<file path="src/rtl/env_rate_sched.sv">
// Envelope rate scheduler: one shared rate mapper, visited round-robin by VOICES channels.
// Each voice runs a 15-bit period down-counter and emits a step tick when its period elapses.
module env_rate_sched #(
  parameter int unsigned VOICES = 8,
  parameter int unsigned VW     = 3
) (
  input  logic              CLK,
  input  logic              nRESET,
  input  logic              WR_EN,
  input  logic [VW-1:0]     WR_VOICE,
  input  logic [7:0]        WR_DATA,
  input  logic              KEY_ON,
  input  logic              KEY_OFF,
  input  logic [VW-1:0]     KEY_VOICE,
  output logic [7:0]        MAP_RATE,
  input  logic [14:0]       MAP_TR,
  output logic              STEP_TICK,
  output logic [VW-1:0]     STEP_VOICE,
  output logic [VOICES-1:0] ACTIVE
);

  logic [VW-1:0]     slot_q;
  logic [VW-1:0]     stage_voice_q;
  logic              valid_q;
  logic [7:0]        map_rate_q;
  logic [7:0]        rate_q [VOICES];
  logic [7:0]        rate_d [VOICES];
  logic [14:0]       cnt_q  [VOICES];
  logic [14:0]       cnt_d  [VOICES];
  logic [VOICES-1:0] active_q, active_d;
  logic              tick_q, tick_d;
  logic [VW-1:0]     step_voice_q, step_voice_d;

  always_comb begin
    rate_d       = rate_q;
    cnt_d        = cnt_q;
    active_d     = active_q;
    tick_d       = 1'b0;
    step_voice_d = step_voice_q;

    if (WR_EN) begin
      rate_d[WR_VOICE] = WR_DATA;
    end

    // Stage 2: MAP_TR reflects map_rate_q, captured for stage_voice_q one clock earlier.
    if (valid_q && active_q[stage_voice_q]) begin
      if (cnt_q[stage_voice_q] == 15'd0) begin
        cnt_d[stage_voice_q] = MAP_TR;
        tick_d               = 1'b1;
        step_voice_d         = stage_voice_q;
      end else begin
        cnt_d[stage_voice_q] = cnt_q[stage_voice_q] - 15'd1;
      end
    end

    // Key-on overrides a same-voice stage-2 update; key-off only clears the active flag.
    if (KEY_ON) begin
      active_d[KEY_VOICE] = 1'b1;
      cnt_d[KEY_VOICE]    = 15'd0;
      if (valid_q && (KEY_VOICE == stage_voice_q)) begin
        tick_d       = 1'b0;
        step_voice_d = step_voice_q;
      end
    end else if (KEY_OFF) begin
      active_d[KEY_VOICE] = 1'b0;
    end
  end

  always_ff @(posedge CLK or negedge nRESET) begin
    if (!nRESET) begin
      slot_q        <= '0;
      stage_voice_q <= '0;
      valid_q       <= 1'b0;
      map_rate_q    <= 8'h00;
      rate_q        <= '{default: '0};
      cnt_q         <= '{default: '0};
      active_q      <= '0;
      tick_q        <= 1'b0;
      step_voice_q  <= '0;
    end else begin
      slot_q        <= slot_q + VW'(1);
      stage_voice_q <= slot_q;
      valid_q       <= 1'b1;
      map_rate_q    <= rate_q[slot_q];
      rate_q        <= rate_d;
      cnt_q         <= cnt_d;
      active_q      <= active_d;
      tick_q        <= tick_d;
      step_voice_q  <= step_voice_d;
    end
  end

  assign MAP_RATE   = map_rate_q;
  assign STEP_TICK  = tick_q;
  assign STEP_VOICE = step_voice_q;
  assign ACTIVE     = active_q;

endmodule

</file>
<file path="config.mk">
export PLATFORM = asap7
export DESIGN_NAME = env_rate_sched
export DESIGN_NICKNAME = d
export VERILOG_FILES = /design/src/rtl/env_rate_sched.sv
export SDC_FILE = /design/constraint.sdc
export NUM_CORES = 1
export LEC_CHECK = 0
export ABC_AREA = 1
export BUFFER_PORTS_ARGS = -buffer_cell BUFx2_ASAP7_75t_R
export CAP_MARGIN = 10
export CORE_MARGIN = 2
export CORE_UTILIZATION = 45
export CORNER = WC
export DETAILED_ROUTE_END_ITERATION = 16
export HOLD_SLACK_MARGIN = 3.0
export PLACE_DENSITY = 0.71
export SLEW_MARGIN = 0
export SYNTH_ARGS = -nofsm -noshare
export SYNTH_HDL_FRONTEND = slang
export SYNTH_SLANG_ARGS = --single-unit
</file>
<file path="constraint.sdc">
# times in ps, capacitances in fF
create_clock -name CLK -period 630 [get_ports CLK]
set_input_delay 157.5 -clock CLK [delete_from_list [all_inputs] [get_ports CLK]]
set_output_delay 157.5 -clock CLK [all_outputs]
set_load 10 [all_outputs]
</file>
* Yosys cells after proc, flatten, opt, wreduce, memory -nomap -nowiden
Cells that the tools add are included.
Word-level totals: bits in registers 211, bits in latches 0, RAM bits 0, ROM bits 0, bits of input ports 34, output and inout bits 20, memories kept 0
Operators by class: add/sub/neg operators 2, $mul 0, divide/modulo/power cells 0, $lt $le $gt $ge 10, eq/ne operators 2, shift-type cells 0, multiplexer cells 32, bitwise logic cells 9, reduce and logical (&&, ||, !) cells 8
Operator list (count):
- 120-bit 2-to-1 mux | 3
- 120-bit bitwise mux | 2
- 120-bit AND | 1
- 120-bit inverter | 1
- 15-bit demux with 3-bit select | 2
- 64-bit bitwise mux | 1
- 15-bit 2-to-1 mux | 4
- 15-bit binary-select mux with 3-bit select | 1
- 8-bit 2-to-1 mux | 5
- 8-bit binary-select mux with 3-bit select | 1
- 8-bit demux with 3-bit select | 1
- 4-bit >= comparator, second input constant | 4
- 3-bit inverter with 4-bit output | 4
- 15-bit logical NOT | 1
- 15-bit by 1-bit subtractor with 15-bit output, second input constant | 1
- 4-bit by 1-bit less-than comparator with 1-bit output, second input constant | 3
- 3-bit 2-to-1 mux | 4
- 8-bit AND | 1
- 3-bit by 4-bit less-than comparator with 1-bit output, second input constant | 2
- 8-bit inverter | 1
- 8-bit OR | 1
- 1-bit logical AND | 6
- 1-bit 2-to-1 mux | 6
- 3-bit by 1-bit adder with 3-bit output, second input constant | 1
- other kinds (6) | 6

* Longest topological paths before layout
depth after elaboration 10, depth in mapped cells 17, depth with buffers taken out 13

* Least setup slack after synthesis
No wires, ideal clock.
kind reg-to-reg, start point register stage_voice_q[0], end point register step_voice_q[0], in the netlist STEP_VOICE[0], setup time 37.7 ps, arrival 575.6 ps, required time 592.3 ps, setup slack 16.8 ps, cell stages (with the launch flop) 17, path buffers 4, period minus slack after synthesis 613.2 ps, cell sequence DFFASRHQNx1 > BUFx12f > BUFx6f > NOR2x2 > INVx1 > AOI21x1 > OAI21x1 > NAND2x1 > NOR2x1 > NAND2x1 > NOR2x2 > NAND2x2 > BUFx6f > OR3x1 > BUFx6f > NAND2x2 > OAI21x1
On the way: longest elaborated chain between the ends 9, elaborated cells between the ends (all ways) 15, classes of those cells eq/ne (2); mux (9); bitwise (1); reduce/logical (3)
Ends and longest elaborated chain:
- start: declaration | line 23 | logic [VW-1:0] stage_voice_q;
- start signal: assignment | line 82 | stage_voice_q <= slot_q;
- 3-bit inverter with 4-bit output (implied by the code) | line 47 | if (cnt_q[stage_voice_q] == 15'd0) begin
- 15-bit binary-select mux with 3-bit select | line 47
- 15-bit 2-to-1 mux (implied by the code) (2 in a row) | line 47
- 15-bit logical NOT | line 47
- 3-bit 2-to-1 mux | line 47
- 3-bit 2-to-1 mux | line 46 | if (valid_q && active_q[stage_voice_q]) begin
- 3-bit 2-to-1 mux | line 60 | if (valid_q && (KEY_VOICE == stage_voice_q)) begin
- 3-bit 2-to-1 mux | line 57 | if (KEY_ON) begin
- end signal: assignment | line 89 | step_voice_q <= step_voice_d;
- end: declaration | line 32 | logic [VW-1:0] step_voice_q, step_voice_d;
Several ways; a longest one is shown, not always the timed one. The select of a mux whose other input is x is not followed. A chain may end at the register's enable or synchronous reset.

==> results.yml <==
outcome:
  outcome: "complete, but fails checks"
  failed_checks: "setup timing"
floorplanning:
  placeable_core_area_sq_um: 495
  chipHeight_um: 26.4
  die_width_um: 26.4
  starting_density_of_the_core: 0.457
  num_io_pins: 54
  die_area_sq_um: 698
  std_cell_rows: 82
sta:
  skew_ps: 11.4
  setup_tns_ps: -266
  worst_slew_margin_rel: 0.135
  final.min_clock_period_ps: 643
  min_period_over_period: 1.02
  unrepaired_setup_endpoints_after_global_routing: "yes"
  achievable-frequency_ghz: 1.56
  postLayoutSetupSlackWorst_ps: -13.1
  tightestPinTransition_ps: 277
  setup-violations-final: 55
  slew_viol_final: 0
  timing_hold_violations_final: 0
clocking:
  cts_tree: "built"
  clock_sink_count: 211
  ctsHtreeMaxLevel: 1
  cts.clk_slew.worst_paths_ps: 24
  worst_skew_pair.late_latency_ps: 122
  clock_root_cell: "BUFx8"
  cts-buffers-inserted: 15
  ctsLongestPathBuffers: 3
critical_path:
  worst_ep_required_time_ps: 708
  worstPathMaxFanout: 10
  crit-reg2reg-launch: "stage_voice_q[0]"
  worstSetupPathType: "reg2reg"
  critical_path_arrival_ps: 721
  regToRegSetupSlack_ps: -13
  crit-reg2reg-capture: "cnt_q[5]"
  start_kind: "register"
  endpoint_kind: "register"
  timing.reg2reg.worst_path_depth: 16
yosys:
  synth-warning-count: 1
  syn_area_sq_um: 226
  synth.yosys.seq_area_share: 0.354
  fraction_of_the_mapped_netlist_area_in_compound_gates: 0.340
  synth-simple-area-share: 0.206
  synth_xor_xnor_area_share: 0.00638
  synthAdderAreaFrac: 0
  yosys_register_bits: 211
  post_synth_inst_count: 1748
  synth.lib_cells_used.distinct: 34
  combinational_family_with_the_most_area_after_synthesis: "compound AO/OA/AOI/OAI gates"
  syn_avg_cell_area_sq_um: 0.129
drt:
  number_of_iterations_in_the_first_detailed_routing_pass: 4
  ant_nets: 0
  detail_route.drc_violations: 0
  wl_um: 5850
  dr_total_vias: 17300
  route.detailed.wl_per_inst_um: 2.58
  first_iter_violations: 248
  detail_route.vias_per_cell: 7.64
grt:
  grt_usage: 0.0987
  vias_in_the_first_global_route: 15800
  grt_remaining_overflow: 0
  grt_first_pass_wirelength_um: 8870
  pin_count_of_the_biggest_net_entering_global_routing: 80
hold_path:
  hold_class: "in2async"
final_layout:
  nets: 2127
  final_layout_size_suffix_gt1_frac: 0.206
  post-route-cell-area_sq_um: 258
  syn2layout_area_growth_pct: 14.2
  layout.filler_cells: 2550
  n_antenna_cell: 0
  final_cell_mix: "AO21x1 (252), AOI21x1 (225), TIEHIx1 (212)"
  fin_util: 0.522
  mostFrequentLayoutCell: "AO21x1"
place:
  place.port_buffers: 53
  place_congestion: 0.611
  hpwl_um: 4060
  post_dp_cell_area_sq_um: 246
flow_run:
  cap_viol_max_count: 0
power:
  irDropWorstVdd_mv: 1.79
  power_leakage_nw: 2870
  power-per-cell-area_mw_per_mm2: 5140
[what timing repair did]
| item | CTS | global route |
|---|---|---|
| resized for setup | 58 | 26 |
| setup buffers | 22 | 11 |
| pin swaps | 15 | 53 |
| cloned | 6 | 0 |
| endpoints found under the setup margin | 116 | 124 |
| hold buffers | 0 | 0 |
[Yosys cell counts]
cell	n	area [sq um]
AOI21x1	225	26.2
BUFx4f	8	0.933
AND2x4	2	0.292
OAI22x1	15	2.19
OA21x2	45	4.59
INVx8	1	0.146
OAI21x1	132	15.4
NOR3x1	2	0.321
INVx5	1	0.102
AND2x2	33	2.89
BUFx12f	8	2.10
NOR2x1	161	14.1
NAND3x1	9	1.44
AND3x1	46	4.02
BUFx6f	16	2.33
DFFASRHQNx1	211	80.0
AOI22x1	24	3.50
BUFx3	15	1.31
OR2x2	3	0.262
NAND2x1	171	15.0
XOR2x2	9	1.44
BUFx5	5	0.583
AND4x1	3	0.306
NAND2x2	17	2.48
OR3x1	24	2.10
AO21x1	252	22.0
INVx2	4	0.233
INVx1	192	8.40
AO32x1	1	0.117
NOR2x2	23	3.35
BUFx2	71	5.18
OA211x2	10	1.17
TIEHIx1	1	0.0437
AOI221x1	8	1.63
[logic make-up after synthesis]
logic type	Yosys count
buffers and inverters	321
other	1
XOR/XNOR	9
AND/OR/NAND/NOR	494
flip-flops	211
AO/OA/AOI/OAI	712
[metal layers]
| metal | wire length, um | GRT usage | up-vias |
|---|---|---|---|
| M1 | - | - | 6272 |
| M2 | 1950 | 0.220 | 9763 |
| M3 | 3140 | 0.221 | 1144 |
| M4 | 650 | 0.0202 | 118 |
| M5 | 110 | 0.0137 | 0 |
| M6 | 0 | 0 | 0 |
| M7 | 0 | 0 | - |
[critical path, stage by stage, from the launching register on]
cell         delay, ps
DFFASRHQNx1        107
BUFx3               45
BUFx12f             34
INVx8               19
BUFx12f             31
NAND2x1             18
AOI21x1             22
OAI21x1             20
NAND2x1             44
NOR3x1              48
NAND2x2             35
BUFx6f              35
OAI21x1             23
BUFx3               49
OAI21x1             23
NAND2x1             18
AOI21x1             22
[registers in the layout (all words and copies together) (netlist names)]
signal         count
slot_q             3
valid_q            1
MAP_RATE           8
rate_q            64
stage_voice_q      3
STEP_TICK          1
STEP_VOICE         3
cnt_q            120
ACTIVE             8
[cell type report]
| cell class | instances | area, sq um | share of cell area |
|---|---|---|---|
| repair inverters | 2 | 0.248 | 0.000959 |
| multi-input cells | 1215 | 126 | 0.487 |
| tie cells | 212 | 9.27 | 0.0359 |
| well taps | 164 | 4.78 | 0.0185 |
| repair buffers | 238 | 23.5 | 0.0909 |
| clock buffers | 18 | 4.80 | 0.0186 |
| flip-flops and latches | 211 | 80.0 | 0.310 |
| inverters | 198 | 9.08 | 0.0352 |
| clock inverters | 7 | 0.933 | 0.00361 |
[worst max-delay path by stage]
stage / startpoint / to / slack, ps
2_1_floorplan: stage_voice_q[0] / STEP_VOICE[0] / 17
3_3_place_gp: stage_voice_q[0] / cnt_q[21] / -15
3_5_place_dp: stage_voice_q[0] / cnt_q[23] / -23
4_1_cts: stage_voice_q[0] / cnt_q[5] / -3
5_1_grt: stage_voice_q[0] / cnt_q[5] / -29
6_report: stage_voice_q[0] / cnt_q[5] / -13
[power breakdown]
part	leakage, nW	switching, mW	internal, mW	total (mW)
registers	499	0.0863	0.410	0.497
clock network	115	0.120	0.130	0.250
logic	2260	0.328	0.250	0.580
total	2870	0.535	0.790	1.33
[stage by stage]
| stage | std cells | setup WS [ps] | total power, mW | hold WS, ps |
|---|---|---|---|---|
| after floorplan | 1959 | 16.8 | 0.956 | 66.9 |
| after global placement | 2202 | -15.3 | 1.05 | 102 |
| after detailed placement | 2202 | -22.7 | 1.06 | 103 |
| after CTS | 2255 | -2.70 | 1.31 | 62.9 |
| after global routing | 2265 | -29.4 | 1.37 | 64.2 |
| final | 2265 | -13.1 | 1.33 | 64.5 |
No activity file was read; power rests on OpenSTA's default activity.
